$ cat src/rtl/pwm_duty_seq_pkg.sv
// Shared types and defaults for the pwm_duty_seq pattern sequencer.
// Optional sticky done flag is enabled by PWM_DUTY_SEQ_DONE_EN.
package pwm_duty_seq_pkg;

    localparam int unsigned SeqNEntries = 8;
    localparam int unsigned SeqDutyDw   = 16;
    localparam int unsigned SeqHoldDw   = 8;

    typedef enum logic [1:0] {
        IDLE,
        RUN,
        PAUSED
    } seq_state_e;

    typedef struct packed {
        logic [SeqDutyDw-1:0] duty;
        logic [SeqHoldDw-1:0] hold;
    } seq_entry_t;

    localparam logic [SeqDutyDw-1:0] SeqIdleDuty = '0;

endpackage

$ cat src/rtl/pwm_duty_seq_fsm.sv
// Sequencer control: state, entry index and hold counter.
// PWM_DUTY_SEQ_DONE_EN adds the sticky completion flag.
module pwm_duty_seq_fsm
    import pwm_duty_seq_pkg::*;
#(
    parameter int unsigned IdxW   = 3,
    parameter int unsigned HoldDw = SeqHoldDw
) (
    input  logic              clk,
    input  logic              rst,
    input  logic              start,
    input  logic              stop,
    input  logic              pause,
    input  logic              cycle_start,
    input  logic              loop,
    input  logic [IdxW-1:0]   last_idx,
    input  logic [HoldDw-1:0] cur_hold,
`ifdef PWM_DUTY_SEQ_DONE_EN
    input  logic              done_clr,
    output logic              done,
`endif
    output logic              load_en,
    output logic [IdxW-1:0]   load_idx,
    output logic              clr_en,
    output logic              busy,
    output logic [IdxW-1:0]   idx
);

    seq_state_e        state;
    logic [HoldDw-1:0] hold_cnt;
    logic [HoldDw-1:0] hold_eff;
    logic              hold_end;
    logic              at_last;
    logic              go;
    logic              run_ev;

    always_comb begin
        hold_eff = (cur_hold == '0) ? HoldDw'(1) : cur_hold;
        hold_end = cycle_start
                 && (hold_cnt == hold_eff - HoldDw'(1));
        at_last  = (idx == last_idx);
        go       = (state == IDLE) && start && !stop;
        run_ev   = (state == RUN) && !stop && !pause
                 && hold_end;
        clr_en   = (state != IDLE) && stop;
        load_en  = go || (run_ev && (!at_last || loop));
        load_idx = (go || at_last) ? '0 : idx + IdxW'(1);
    end

    always_ff @(posedge clk) begin
        if (rst) begin
            state    <= IDLE;
            idx      <= '0;
            hold_cnt <= '0;
            busy     <= 1'b0;
        end else begin
            unique case (state)
                IDLE: begin
                    if (go) begin
                        state    <= RUN;
                        idx      <= '0;
                        hold_cnt <= '0;
                        busy     <= 1'b1;
                    end
                end
                RUN: begin
                    if (stop) begin
                        state    <= IDLE;
                        idx      <= '0;
                        hold_cnt <= '0;
                        busy     <= 1'b0;
                    end else if (pause) begin
                        state <= PAUSED;
                    end else if (hold_end) begin
                        hold_cnt <= '0;
                        if (at_last && !loop) begin
                            state <= IDLE;
                            busy  <= 1'b0;
                        end else begin
                            idx <= load_idx;
                        end
                    end else if (cycle_start) begin
                        hold_cnt <= hold_cnt + HoldDw'(1);
                    end
                end
                PAUSED: begin
                    if (stop) begin
                        state    <= IDLE;
                        idx      <= '0;
                        hold_cnt <= '0;
                        busy     <= 1'b0;
                    end else if (!pause) begin
                        state <= RUN;
                    end
                end
                default: begin
                    state <= IDLE;
                    busy  <= 1'b0;
                end
            endcase
        end
    end

`ifdef PWM_DUTY_SEQ_DONE_EN
    // Set on the non-looping completion edge; set beats clear.
    always_ff @(posedge clk) begin
        if (rst) begin
            done <= 1'b0;
        end else if (run_ev && at_last && !loop) begin
            done <= 1'b1;
        end else if (done_clr || go) begin
            done <= 1'b0;
        end
    end
`endif

endmodule

$ cat src/rtl/pwm_duty_seq.sv
// Duty-cycle pattern sequencer feeding one pwm_core channel.
// Define PWM_DUTY_SEQ_DONE_EN to add done_o / done_clr_i.
module pwm_duty_seq
    import pwm_duty_seq_pkg::*;
#(
    parameter int unsigned NEntries = SeqNEntries,
    parameter int unsigned DutyDw   = SeqDutyDw,
    parameter int unsigned HoldDw   = SeqHoldDw,
    localparam int unsigned IdxW    = $clog2(NEntries)
) (
    input  logic              clk_i,
    input  logic              rst_i,
    input  logic              tbl_we_i,
    input  logic [IdxW-1:0]   tbl_addr_i,
    input  logic [DutyDw-1:0] tbl_duty_i,
    input  logic [HoldDw-1:0] tbl_hold_i,
    input  logic [IdxW-1:0]   last_idx_i,
    input  logic              loop_i,
    input  logic              start_i,
    input  logic              pause_i,
    input  logic              stop_i,
    input  logic              cycle_start_i,
`ifdef PWM_DUTY_SEQ_DONE_EN
    input  logic              done_clr_i,
    output logic              done_o,
`endif
    output logic [DutyDw-1:0] duty_o,
    output logic              duty_upd_o,
    output logic              busy_o,
    output logic [IdxW-1:0]   idx_o
);

    logic [DutyDw-1:0] tbl_duty [NEntries];
    logic [HoldDw-1:0] tbl_hold [NEntries];
    logic              load_en;
    logic              clr_en;
    logic [IdxW-1:0]   load_idx;

    // Table is not reset; a load on a write edge sees the old entry.
    always_ff @(posedge clk_i) begin
        if (tbl_we_i) begin
            tbl_duty[tbl_addr_i] <= tbl_duty_i;
            tbl_hold[tbl_addr_i] <= tbl_hold_i;
        end
    end

    pwm_duty_seq_fsm #(
        .IdxW   (IdxW),
        .HoldDw (HoldDw)
    ) u_fsm (
        .clk         (clk_i),
        .rst         (rst_i),
        .start       (start_i),
        .stop        (stop_i),
        .pause       (pause_i),
        .cycle_start (cycle_start_i),
        .loop        (loop_i),
        .last_idx    (last_idx_i),
        .cur_hold    (tbl_hold[idx_o]),
`ifdef PWM_DUTY_SEQ_DONE_EN
        .done_clr    (done_clr_i),
        .done        (done_o),
`endif
        .load_en     (load_en),
        .load_idx    (load_idx),
        .clr_en      (clr_en),
        .busy        (busy_o),
        .idx         (idx_o)
    );

    always_ff @(posedge clk_i) begin
        if (rst_i) begin
            duty_o     <= DutyDw'(SeqIdleDuty);
            duty_upd_o <= 1'b0;
        end else begin
            duty_upd_o <= load_en | clr_en;
            if (clr_en) begin
                duty_o <= DutyDw'(SeqIdleDuty);
            end else if (load_en) begin
                duty_o <= tbl_duty[load_idx];
            end
        end
    end

endmodule

$ cat config.mk
export PLATFORM = ihp-sg13g2
export DESIGN_NAME = pwm_duty_seq
export DESIGN_NICKNAME = d
export VERILOG_FILES = /design/src/rtl/pwm_duty_seq_pkg.sv /design/src/rtl/pwm_duty_seq_fsm.sv /design/src/rtl/pwm_duty_seq.sv
export SDC_FILE = /design/constraint.sdc
export NUM_CORES = 1
export LEC_CHECK = 0
export ABC_AREA = 1
export BUFFER_PORTS_ARGS = -buffer_cell sg13g2_buf_4
export CAP_MARGIN = 20
export CELL_PAD_IN_SITES_DETAIL_PLACEMENT = 0
export CELL_PAD_IN_SITES_GLOBAL_PLACEMENT = 1
export CORE_MARGIN = 20
export CORE_UTILIZATION = 50
export CTS_BUF_LIST = sg13g2_buf_2 sg13g2_buf_4 sg13g2_buf_8
export DETAILED_ROUTE_END_ITERATION = 12
export GPL_ROUTABILITY_DRIVEN = 0
export PLACE_DENSITY_LB_ADDON = 0.12
export SETUP_SLACK_MARGIN = 0.5
export SYNTH_ARGS = -nofsm -noshare
export SYNTH_HDL_FRONTEND = slang
export SYNTH_SLANG_ARGS = --single-unit
$ cat constraint.sdc
create_clock -name clk_i -period 2.6 [get_ports clk_i]
set_clock_uncertainty 0.15 [all_clocks]
set_input_delay 0.52 -clock clk_i [delete_from_list [all_inputs] [get_ports clk_i]]
set_output_delay 0.52 -clock clk_i [all_outputs]
set_load 0.02 [all_outputs]
Word-level counts from Yosys, hierarchy flattened

Memory sizes are Yosys's and may differ from the RTL's. A register that Yosys moved wholly into a read port is not among the register bits.
Cells that the tools add are included.

Bits of input ports: 38
Memories kept: 2
Memory bits (writable): 192
Logic and storage cells: 85
Register bits: 15

Multiplexer cells: 35
Add/subtract/negate cells: 3
Equal/unequal tests: 14
Reductions and logical operators: 25
Bitwise logic cells: 1

Memories:

| memory   | words | width | rd ports | clocked after memory_dff | write ports | RTL line           | text |
|---|---|---|---|---|---|---|---|
| tbl_duty | 8     | 16    | 1        | 1                        | 1           | pwm_duty_seq.sv:33 | `logic [DutyDw-1:0] tbl_duty [NEntries];` |
| tbl_hold | 8     | 8     | 1        | 1                        | 1           | pwm_duty_seq.sv:34 | `logic [HoldDw-1:0] tbl_hold [NEntries];` |

Operators by type and width:

| kind                                                               | count |
|---|---|
| 8-bit 2-to-1 mux                                                   | 7 |
| 3-bit 2-to-1 mux                                                   | 9 |
| 8-bit one-hot mux with 3 select lines                              | 1 |
| 2-bit 2-to-1 mux                                                   | 7 |
| 3-bit != test, second input constant                               | 4 |
| 5-bit AND reduction                                                | 2 |
| 1-bit logical AND                                                  | 9 |
| 3-bit one-hot mux with 3 select lines                              | 1 |
| 8-bit by 1-bit adder with 8-bit output, second input constant      | 1 |
| 8-bit equality test                                                | 1 |
| 8-bit logical NOT                                                  | 1 |
| 1-bit 2-to-1 mux                                                   | 8 |
| 4-bit by 3-bit != test with 1-bit output, second input constant    | 2 |
| 8-bit by 1-bit subtractor with 8-bit output, second input constant | 1 |
| 2-bit one-hot mux with 3 select lines                              | 1 |
| 6-bit AND reduction                                                | 1 |
| 1-bit logical NOT                                                  | 4 |
| 4-bit != test, second input constant                               | 1 |
| 4-bit AND reduction                                                | 1 |
| 3-bit by 1-bit adder with 3-bit output, second input constant      | 1 |
| 3-bit equality test                                                | 1 |
| 1-bit logical OR                                                   | 3 |
| 3-bit by 2-bit != test with 1-bit output, second input constant    | 1 |
| 1-bit one-hot mux with 3 select lines                              | 1 |
| other kinds (9)                                                    | 9 |

Longest topological paths before layout

Gate-level depths: netlist (run 1).

Depth after elaboration: 12
Mapped depth: 22
Gate-level depth less buffers: 20

Cells and area by module

A second synthesis (run 1) with hierarchy kept.

Cell total of the unflattened synthesis: 1379
Area total of the unflattened synthesis: 20709.3 um^2

By module, submodules not included:

| module           | area an instance (um^2) | cells an instance | instances |
|---|---|---|---|
| pwm_duty_seq     | 18698.9                 | 1214              | 1 |
| pwm_duty_seq_fsm | 2010.4                  | 165               | 1 |

Worst setup path before layout (run 1)

Ideal clock, no wire load.

Path kind: input -> register
From: input stop_i
To: register duty_o[1], read port of tbl_duty
Required time: 2331 ps
Slack: 685 ps
Data arrival time: 1645 ps
Stages: 10
Buffers on the path: 2
Setup time: 119 ps
Cell sequence: buf_1 nor3_1 inv_1 nor2_1 nor2b_1 nand3_1 nand2_2 buf_8 nand2_2 nor2b_2

Cells in the longest elaborated chain, start to end: 6

Ends and longest elaborated chain:

| element                        | RTL line                                       | text |
|---|---|---|
| start, declared                | pwm_duty_seq.sv:21                             | `input logic stop_i,` |
| 1-bit logical NOT              | pwm_duty_seq_fsm.sv:42, pwm_duty_seq_fsm.sv:43 |  |
| 1-bit logical AND (2 in a row) | pwm_duty_seq_fsm.sv:43                         | `run_ev = (state == RUN) && !stop && !pause` |
| 1-bit logical AND              | pwm_duty_seq_fsm.sv:44                         | `&& hold_end;` |
| 1-bit logical AND              | pwm_duty_seq_fsm.sv:46                         | `load_en = go \|\| (run_ev && (!at_last \|\| loop));` |
| 1-bit logical OR               | pwm_duty_seq_fsm.sv:46                         |  |
| end, declared                  | pwm_duty_seq.sv:27                             | `output logic [DutyDw-1:0] duty_o,` |

Parallel ways exist; a longest one is shown, timed or not.
A chain may end at the register's enable or synchronous reset.

==> results of run 1 <==
## metrics by stage
step / setup slack (ns) / util / instances / area (um2) / power, uW
finish: 0.4126 / 0.6166 / 1720 / 24550 / 8685
global route: 0.2091 / 0.6166 / 1720 / 24550 / 9026
CTS: 0.4063 / 0.6140 / 1719 / 24450 / 8711
detailed placement: 0.07891 / 0.5797 / 1658 / 23080 / 6623
global placement: 0.1571 / 0.5797 / 1658 / 23080 / 6594
floorplan: 0.6853 / - / 1555 / 22190 / 6331
## power by group
group | switching [uW] | total (uW) | internal (uW)
sequential | 173 | 5610 | 5430
clock | 884 | 2050 | 1170
combinational | 564 | 1030 | 461
total | 1620 | 8690 | 7060
## critical path, delay by kind of cell (launching register included)
family,cells,cell delay (ns)
flip-flops,1,0.21
AND/OR/NAND/NOR,12,0.88
buffers and inverters,5,0.49
AO/OA/AOI/OAI,4,0.32
## Yosys cell counts, drive strengths merged
cell	number	area, um2
tiehi	1	7.258
nand2b	78	729.4
buf	80	918.1
nor2b	25	284.9
nor2	37	286.7
and3	1	12.70
a21o	1	12.70
nand4	1	10.89
o21ai	209	1896
dfrbpq	226	11070
a22oi	18	195.3
nand2	358	2703
xnor2	11	159.7
nor3	4	43.55
inv	104	602.4
a21oi	93	865.5
nand3	83	753.0
## what timing repair did
item	4_1_cts	5_1_grt
endpoints found under the setup margin	33	33
setup buffers	18	1
pin swaps	22	14
resized for setup	41	13
## worst paths after layout
check / start / slack, ns / cells past startpoint / end
worst max-delay path: flip-flop / 0.41 / 21 / duty_o[4]$_SDFFE_PP0P_
worst min-delay path: tbl_duty[5][13]$_DFFE_PP_ / 0.14 / 2 / tbl_duty[5][13]$_DFFE_PP_
worst max register to register: flip-flop / 0.41 / 21 / duty_o[4]$_SDFFE_PP0P_
worst min register to register: tbl_duty[5][13]$_DFFE_PP_ / 0.14 / 2 / tbl_duty[5][13]$_DFFE_PP_
## registers in the layout, indices dropped and copies added, names as in the netlist, named ones only
signal,cells
tbl_duty,128
tbl_hold,64
duty_o,16
u_fsm.hold_cnt,8
u_fsm.idx,3
u_fsm.state,2
duty_upd_o,1
u_fsm.busy,1
## area by class of cell
cell class                 instances  area, um2
sequential                       226      11080
clock inverter                     2      16.33
clock buffer                      41      967.1
fill                            2155      15260
timing repair buffer             202       2217
inverter                         104      604.2
tie                              226       1640
multi-input combinational        919       8031
## cells by family (layout without fill, tap and decap cells)
kind of cell           after synthesis  count (layout)
AO/OA/AOI/OAI                      321             321
XOR/XNOR                            11              11
buffers and inverters              184             349
flip-flops                         226             226
other                                1             226
AND/OR/NAND/NOR                    587             587
## layer usage
layer / vias to the layer above / GRT usage / part of all wire
Metal3: 102 / 0.1410 / 0.45
Metal4: 0 / 0 / 0.014
Metal5: - / 0 / 0
Metal2: 4037 / 0.2088 / 0.53
Metal1: 5046 / - / -
==> results list, run 1 <==
* Port buffer count: between 50 and 60
- Summed over all cells, the static leakage comes to roughly 1.1 uW.
- Share of cells above drive strength 1: 0.1256
- In this run the horizontal extent of the chip is roughly 240 um.
- The longest clock path from root to sink contains 3 buffers.
* Power density over the cells: 353.8 nW/um2
- Commonest cells after routing, fill and taps aside: 318 x sg13g2_nand2_1, 226 x sg13g2_tiehi, 224 x sg13g2_dfrbpq_1
- Initial detailed-routing violation count: 398
* Core footprint: around 40000 um2
- Vias after detailed routing: 9185
- Hold bufs inserted after CTS: 0
* Largest net degree at the start of global routing: 9
- In this run the worst path has a maximum fanout of 8.
* Period minus WS final: ~2.2 ns
* Die height: 242.8 um
* Routed Antenna Nets: 0
* Area added between synthesis and finish: 19.45%
- For this block, wires on Metal2 add up to around 20 mm.
* Post-Route Setup TNS: 0 ns
- Gr usage total: 0.08573
* Worst hold margin: around 0.14 ns
- Wires add up to approximately 37 mm.
* Ratio of final minimum period to clock period: 0.8413
* Relative slew slack: 0.7487
* Cell area after synthesis: about 20000 um2
- After clock tree synthesis, the clock-pin slew on the worst setup and hold paths is around 0.03 ns.
* Leading cell type in the layout, fill and taps excluded: sg13g2_nand2_1
- The number of clock buffers added by TritonCTS is 38.
* Setup repair after global routing missed its margin: true
- Number of I/O pins: roughly 60
* Final-report max-slew violation count: 0
- NumNets Final: about 1.8k
- In this run the worst hold path is classified as reg -> reg.
- Data arrival time at the worst-slack endpoint: 2.19 ns
- The worst setup path is of the reg -> reg kind.
- Of the total synthesized cell area, the portion taken by XOR and XNOR cells is 0.007769.
- Share of the yosys chip area belonging to registers: 0.5387
* Ordered list of cells on the worst path: buf_8 > buf_1 > a21oi_2 > o21ai_1 > nand2_1 > nor2_1 > a21oi_2 > inv_1 > nor3_2 > nand3_1 > nand2_1 > nand2_2 > nand2_2 > nand2_2 > nor2_2 > nand3_1 > nand2_2 > buf_8 > buf_1 > o21ai_1 > nor2b_2
- Well-tap cell count: 0
- 0 antenna diodes ended up in the layout.
- Avg Synthesized Cell Area: 15.45 um2
- Dividing the detail-routed wire length by the instance count gives between 20 and 25 um.
- The number of endpoints with negative hold slack in the final report is 0.
- At the later pin of the worst-skew pair, clock insertion delay measures 0.28 ns.
- The wire-length estimate of the detail-placed layout is 28.78 mm.
- CTS tree: built
- Antenna violations before repair: 0
* Cell with the largest stage delay on the worst path: sg13g2_dfrbpq_2
- Most used cell along the critical path: sg13g2_nand2_2
* Total congestion overflow: 0
- Across the run, the number of max-cap violations was 0.
- The clock drives 226 sinks.
* Unique cell type count in the Yosys netlist: 30
- Static timing analysis puts the maximum clock frequency at 457.2 MHz.
* Initial Utilization: 0.5162
- The first detailed-routing pass took 4 iterations.
- Slowest stage delay, CP: about 0.21 ns
* Metal4 routed wirelength: between 500 and 600 um
- Dividing the detail-routed via count by the number of cells gives 5.340.
* Die area: roughly 59000 um2
* Portion of netlist area occupied by mux cells: 0
* Max H-tree Level: 3
* Share of synthesized cell area in and, or, nand and nor gates: 0.2347
- Synthesis warning total: 1
* Data required, critical path: ~2.6 ns
- The number of global-route vias before repair came to around 9.5k.
- The synthesized design contains between 200 and 250 register bits.
- The worst setup path is captured at a flip-flop.
- STA classifies the critical path startpoint as a flip-flop.
* Gate count after technology mapping: ~1.3k
* Metal3 wire len: around 17 mm
- First-pass GRT wire length: just over 60 mm
- Max-fanout violation count: 0
- DRC violations left: 0
* Dominant combinational cell family by area after synthesis: simple AND/OR/NAND/NOR gates
* Tightest Pin Transition: around 0.63 ns
- Status: complete, no violations
* Final count of negative-setup-slack endpoints: 0
* Max rail drop VDD: between 10 and 15 mV
- Row generation in the floorplan step produced 52 rows.
* Share of the synthesized area in compound gates (AO/OA/AOI/OAI): 0.1445
* Root buffer cell: sg13g2_buf_8
(Power assumes the default switching activity.)
==> inputs of run 2 (changes only) <==
--- a/config.mk
+++ b/config.mk
@@ -5,13 +5,13 @@
 export SDC_FILE = /design/constraint.sdc
 export NUM_CORES = 1
 export LEC_CHECK = 0
-export ABC_AREA = 1
+export ABC_AREA = 0
 export BUFFER_PORTS_ARGS = -buffer_cell sg13g2_buf_4
 export CAP_MARGIN = 20
 export CELL_PAD_IN_SITES_DETAIL_PLACEMENT = 0
 export CELL_PAD_IN_SITES_GLOBAL_PLACEMENT = 1
 export CORE_MARGIN = 20
-export CORE_UTILIZATION = 50
+export CORE_UTILIZATION = 53
 export CTS_BUF_LIST = sg13g2_buf_2 sg13g2_buf_4 sg13g2_buf_8
 export DETAILED_ROUTE_END_ITERATION = 12
 export GPL_ROUTABILITY_DRIVEN = 0
==> constraint.sdc (replaced) <==
create_clock -name clk_i -period 2.2 [get_ports clk_i]
set_clock_uncertainty 0.15 [all_clocks]
set_input_delay 0.44 -clock clk_i [delete_from_list [all_inputs] [get_ports clk_i]]
set_output_delay 0.44 -clock clk_i [all_outputs]
set_load 0.02 [all_outputs]
==> run 2 against run 1 <==
The run now ends with setup timing unresolved. Critical path depth down 9. Core utilization up 3.3 points. Flip-flop and latch count unchanged. Hold slack better by 0.020 ns. Largest power group unchanged. Highest routed layer unchanged.
==> results list, run 2 <==
* Metal3 wire len: around 16 mm
* Slack of the critical path: -0.03294 ns
- Synthesis handed over a netlist of 836 instances.
- Core footprint: between 30000 and 40000 um2
- TritonCTS built the clock tree.
- Area added between synthesis and finish: 18.72%
- Registers with the most flip-flops: tbl_duty: 128 flops, tbl_hold: 64 flops, duty_o: 16 flops
- Ratio of final minimum period to clock period: 1.015
* Data required, critical path: 2.21 ns
* Clock latency at the later pin of the worst-skew pair: between 0.2 and 0.3 ns
- In the global route stage, overall resource usage came out at 0.07960.
- The number of antenna diodes in the final layout is 0.
- First-pass iteration count of the detailed router: 4
* Total congestion overflow: 0
- Half-perimeter wire length of the detailed placement result: between 20 and 25 mm
* Number of I/O pins: 59
- Die area: about 55000 um2
- After detailed routing, the wire length on Metal2 is approximately 17 mm.
- The cell area that synthesis handed to floorplanning was approximately 20000 um2.
- For this run, the top clock speed supported by timing is between 400 and 500 MHz.
- Cell with the largest stage delay on the worst path: sg13g2_or4_1
- Period minus WS final: 2.233 ns
* Root buffer cell: sg13g2_buf_8
- Final hold vios: 0
- Top cells by area in the synthesized netlist: sg13g2_dfrbpq_1 55%, sg13g2_mux2_1 20%, sg13g2_mux4_1 9.1%, sg13g2_buf_1 2.6%, sg13g2_or2_1 1.6%
- The die is 234.5 um wide.
- The first global-routing pass estimated about 51 mm of wire.
* NumNets Final: 1211
- Relative slew slack: 0.7736
- Sort of element at the end of the critical path: flip-flop
- Setup CP Type: reg -> reg
- Worst hold path depth: 2
- Summed over all layers, the routed wires come to around 33 mm.
* Max rail drop VDD: roughly 13 mV
- The register with the most flip-flops in the layout has around 130 of them.
* Power density over the cells: 437.7 nW/um2
* Number of vias per cell after detailed routing: about 5.7
- Initial Utilization: 0.5472
* Tightest Pin Transition: approximately 0.57 ns
- Flip-flop and latch count after synthesis: ~230
- Input and output buffers added on the ports amount to 58.
- Register bank with the most flops: tbl_duty
* Buffers from clock root to sink, at most: 3
- Unique cell type count in the Yosys netlist: 34
- After synthesis, the most frequently instantiated cells are 226 x sg13g2_dfrbpq_1, 216 x sg13g2_mux2_1, 71 x sg13g2_buf_1.
- Once detail routing completed, the nets flagged for antenna violations numbered 0.
* Class of the worst hold path: reg -> reg
* FF/Latch Area: between 10000 and 15000 um2
- Data arrival time at the worst-slack endpoint: around 2.2 ns
- The library cell used most frequently in the layout, excluding fill and tap cells, is sg13g2_tiehi.
* Maximum Capacitance Violations: 0
* Slowest stage delay, CP: 0.26 ns
* Synthesis warning total: 1
- The worst setup path is launched from a flip-flop.
- Number of sinks handled by clock tree synthesis: 226
* Register clock-pin slew on the reported worst setup and hold paths: 0.03 ns
* Top_reg_cell synth: sg13g2_dfrbpq_1
- The final-report max-slew violation count was 0.
- In the detailed route, the total length drawn on Metal4 is 164 um.
* Share of the yosys chip area belonging to registers: 0.5520
- Worst hold margin: between 0.15 and 0.2 ns
- The flow inserted 0 tap cells.
* Max H-tree Level: 3
- # rows: 50
* Multi-input logic area: between 8000 and 9000 um2
* Status: finished, violations left
- Dividing the synthesized area by the synthesized cell count gives 23.99 um2.
- The finished layout holds 1175 standard cells, fillers aside.
- In the layout the commonest cells are 226 x sg13g2_tiehi, 225 x sg13g2_dfrbpq_1, 211 x sg13g2_mux2_1.
* Number of CTS-inserted buffers: 38
- Final count of negative-setup-slack endpoints: 16
* DRC violations left: 0
* Wire length per cell after detailed routing: roughly 28 um
- The number of placed instances, taps included, is approximately 1.1k.
* Share of cells above drive strength 1: 0.1362
- The first routing iteration left ~240 violations.
- Largest net degree at the start of global routing: 9
- Die height: ~230 um
- Post-place setup slack: -0.05145 ns
- sg13g2_dfrbpq_1 is the most common cell in the netlist.
- Setup repair after global routing missed its margin: true
- Post-synth top area share: 0.5520
* Antenna violations before repair: 0
- The layout has 1696 filler cells.
* LEAKAGE: 0.9681 uW
- Walking the worst path, the cells encountered are buf_8 > mux4_1 > mux2_1 > or4_1 > nor4_2 > nor3_2 > nor4_2 > and4_1 > o21ai_1 > buf_8 > buf_1 > mux2_1.
- Logic depth of the worst register-to-register path: 12
* Peak fanout along the critical path: 6
- Vias after detailed routing: approximately 6.7k
- Via count of the first global-routing pass: ~7.4k
- Cell type with the highest aggregate area in the netlist: sg13g2_dfrbpq_1
- The final reports fail on setup timing.
* Max-fanout violation count: 0
run 2: cell type report:
type	instances	share of cell area
tie cells	226	0.06889
flip-flops and latches	226	0.4651
inverters	13	0.002972
repair buffers	159	0.07955
clock buffers	41	0.04062
multi-input cells	509	0.3421
clock inverters	1	0.0007620
run 2: power breakdown:
part	internal, uW	switching (uW)	total [uW]
registers	6530	273	6800
clock network	1380	1050	2430
logic	758	435	1190
run 2: logic make-up (layout without fill, tap and decap cells):
logic type	Yosys count	after routing	synth area share
xor gates and xnor gates	15	15	0.01086
AOI/OAI and AO/OA	48	48	0.02378
other	1	226	0.0003619
DFF	226	226	0.5520
and+or+nand+nor	182	182	0.08214
buffers and inverters	100	214	0.04424
muxes	264	264	0.2866
run 2: worst max-delay path: cells and delay by family (launching register included):
kind	cells	cell delay, ns
compound gates	1	0.09
buf+inv	3	0.31
flops	1	0.22
mux	3	0.54
simple gates	5	0.80
run 2: path summary, 6_finish.rpt:
path,start,end,slack [ns]
max,flip-flop,duty_o[7]$_SDFFE_PP0P_,-0.03
max reg2reg,flip-flop,duty_o[7]$_SDFFE_PP0P_,-0.03
min reg2reg,u_fsm.busy$_SDFFE_PP0P_,u_fsm.busy$_SDFFE_PP0P_,0.16
min,u_fsm.busy$_SDFFE_PP0P_,u_fsm.busy$_SDFFE_PP0P_,0.16
run 2: what timing repair did:
| action | 4_1_cts | 5_1_grt |
|---|---|---|
| setup buffers | 3 | 1 |
| resized for setup | 4 | 8 |
| setup endpoints to repair | 33 | 33 |
| hold buffers | 0 | 0 |
| pin swaps | 1 | 2 |
run 2: layer usage:
layer	up-vias	global-route usage	part of all wire
Metal5	-	0	0
Metal4	0	0	0.0050
Metal3	41	0.1407	0.48
Metal2	2985	0.1816	0.52
Metal1	3631	-	-
run 2: per-stage QoR:
step	power, uW	setup TNS, ns	instance area (um2)	utilization
6_report	10420	-0.2930	23810	0.6497
2_1_floorplan	7695	0	21760	-
5_1_grt	10780	-3.819	23810	0.6497
3_3_place_gp	8004	-0.2015	22740	0.6204
4_1_cts	10460	-0.3779	23760	0.6483
3_5_place_dp	8035	-0.5491	22740	0.6204
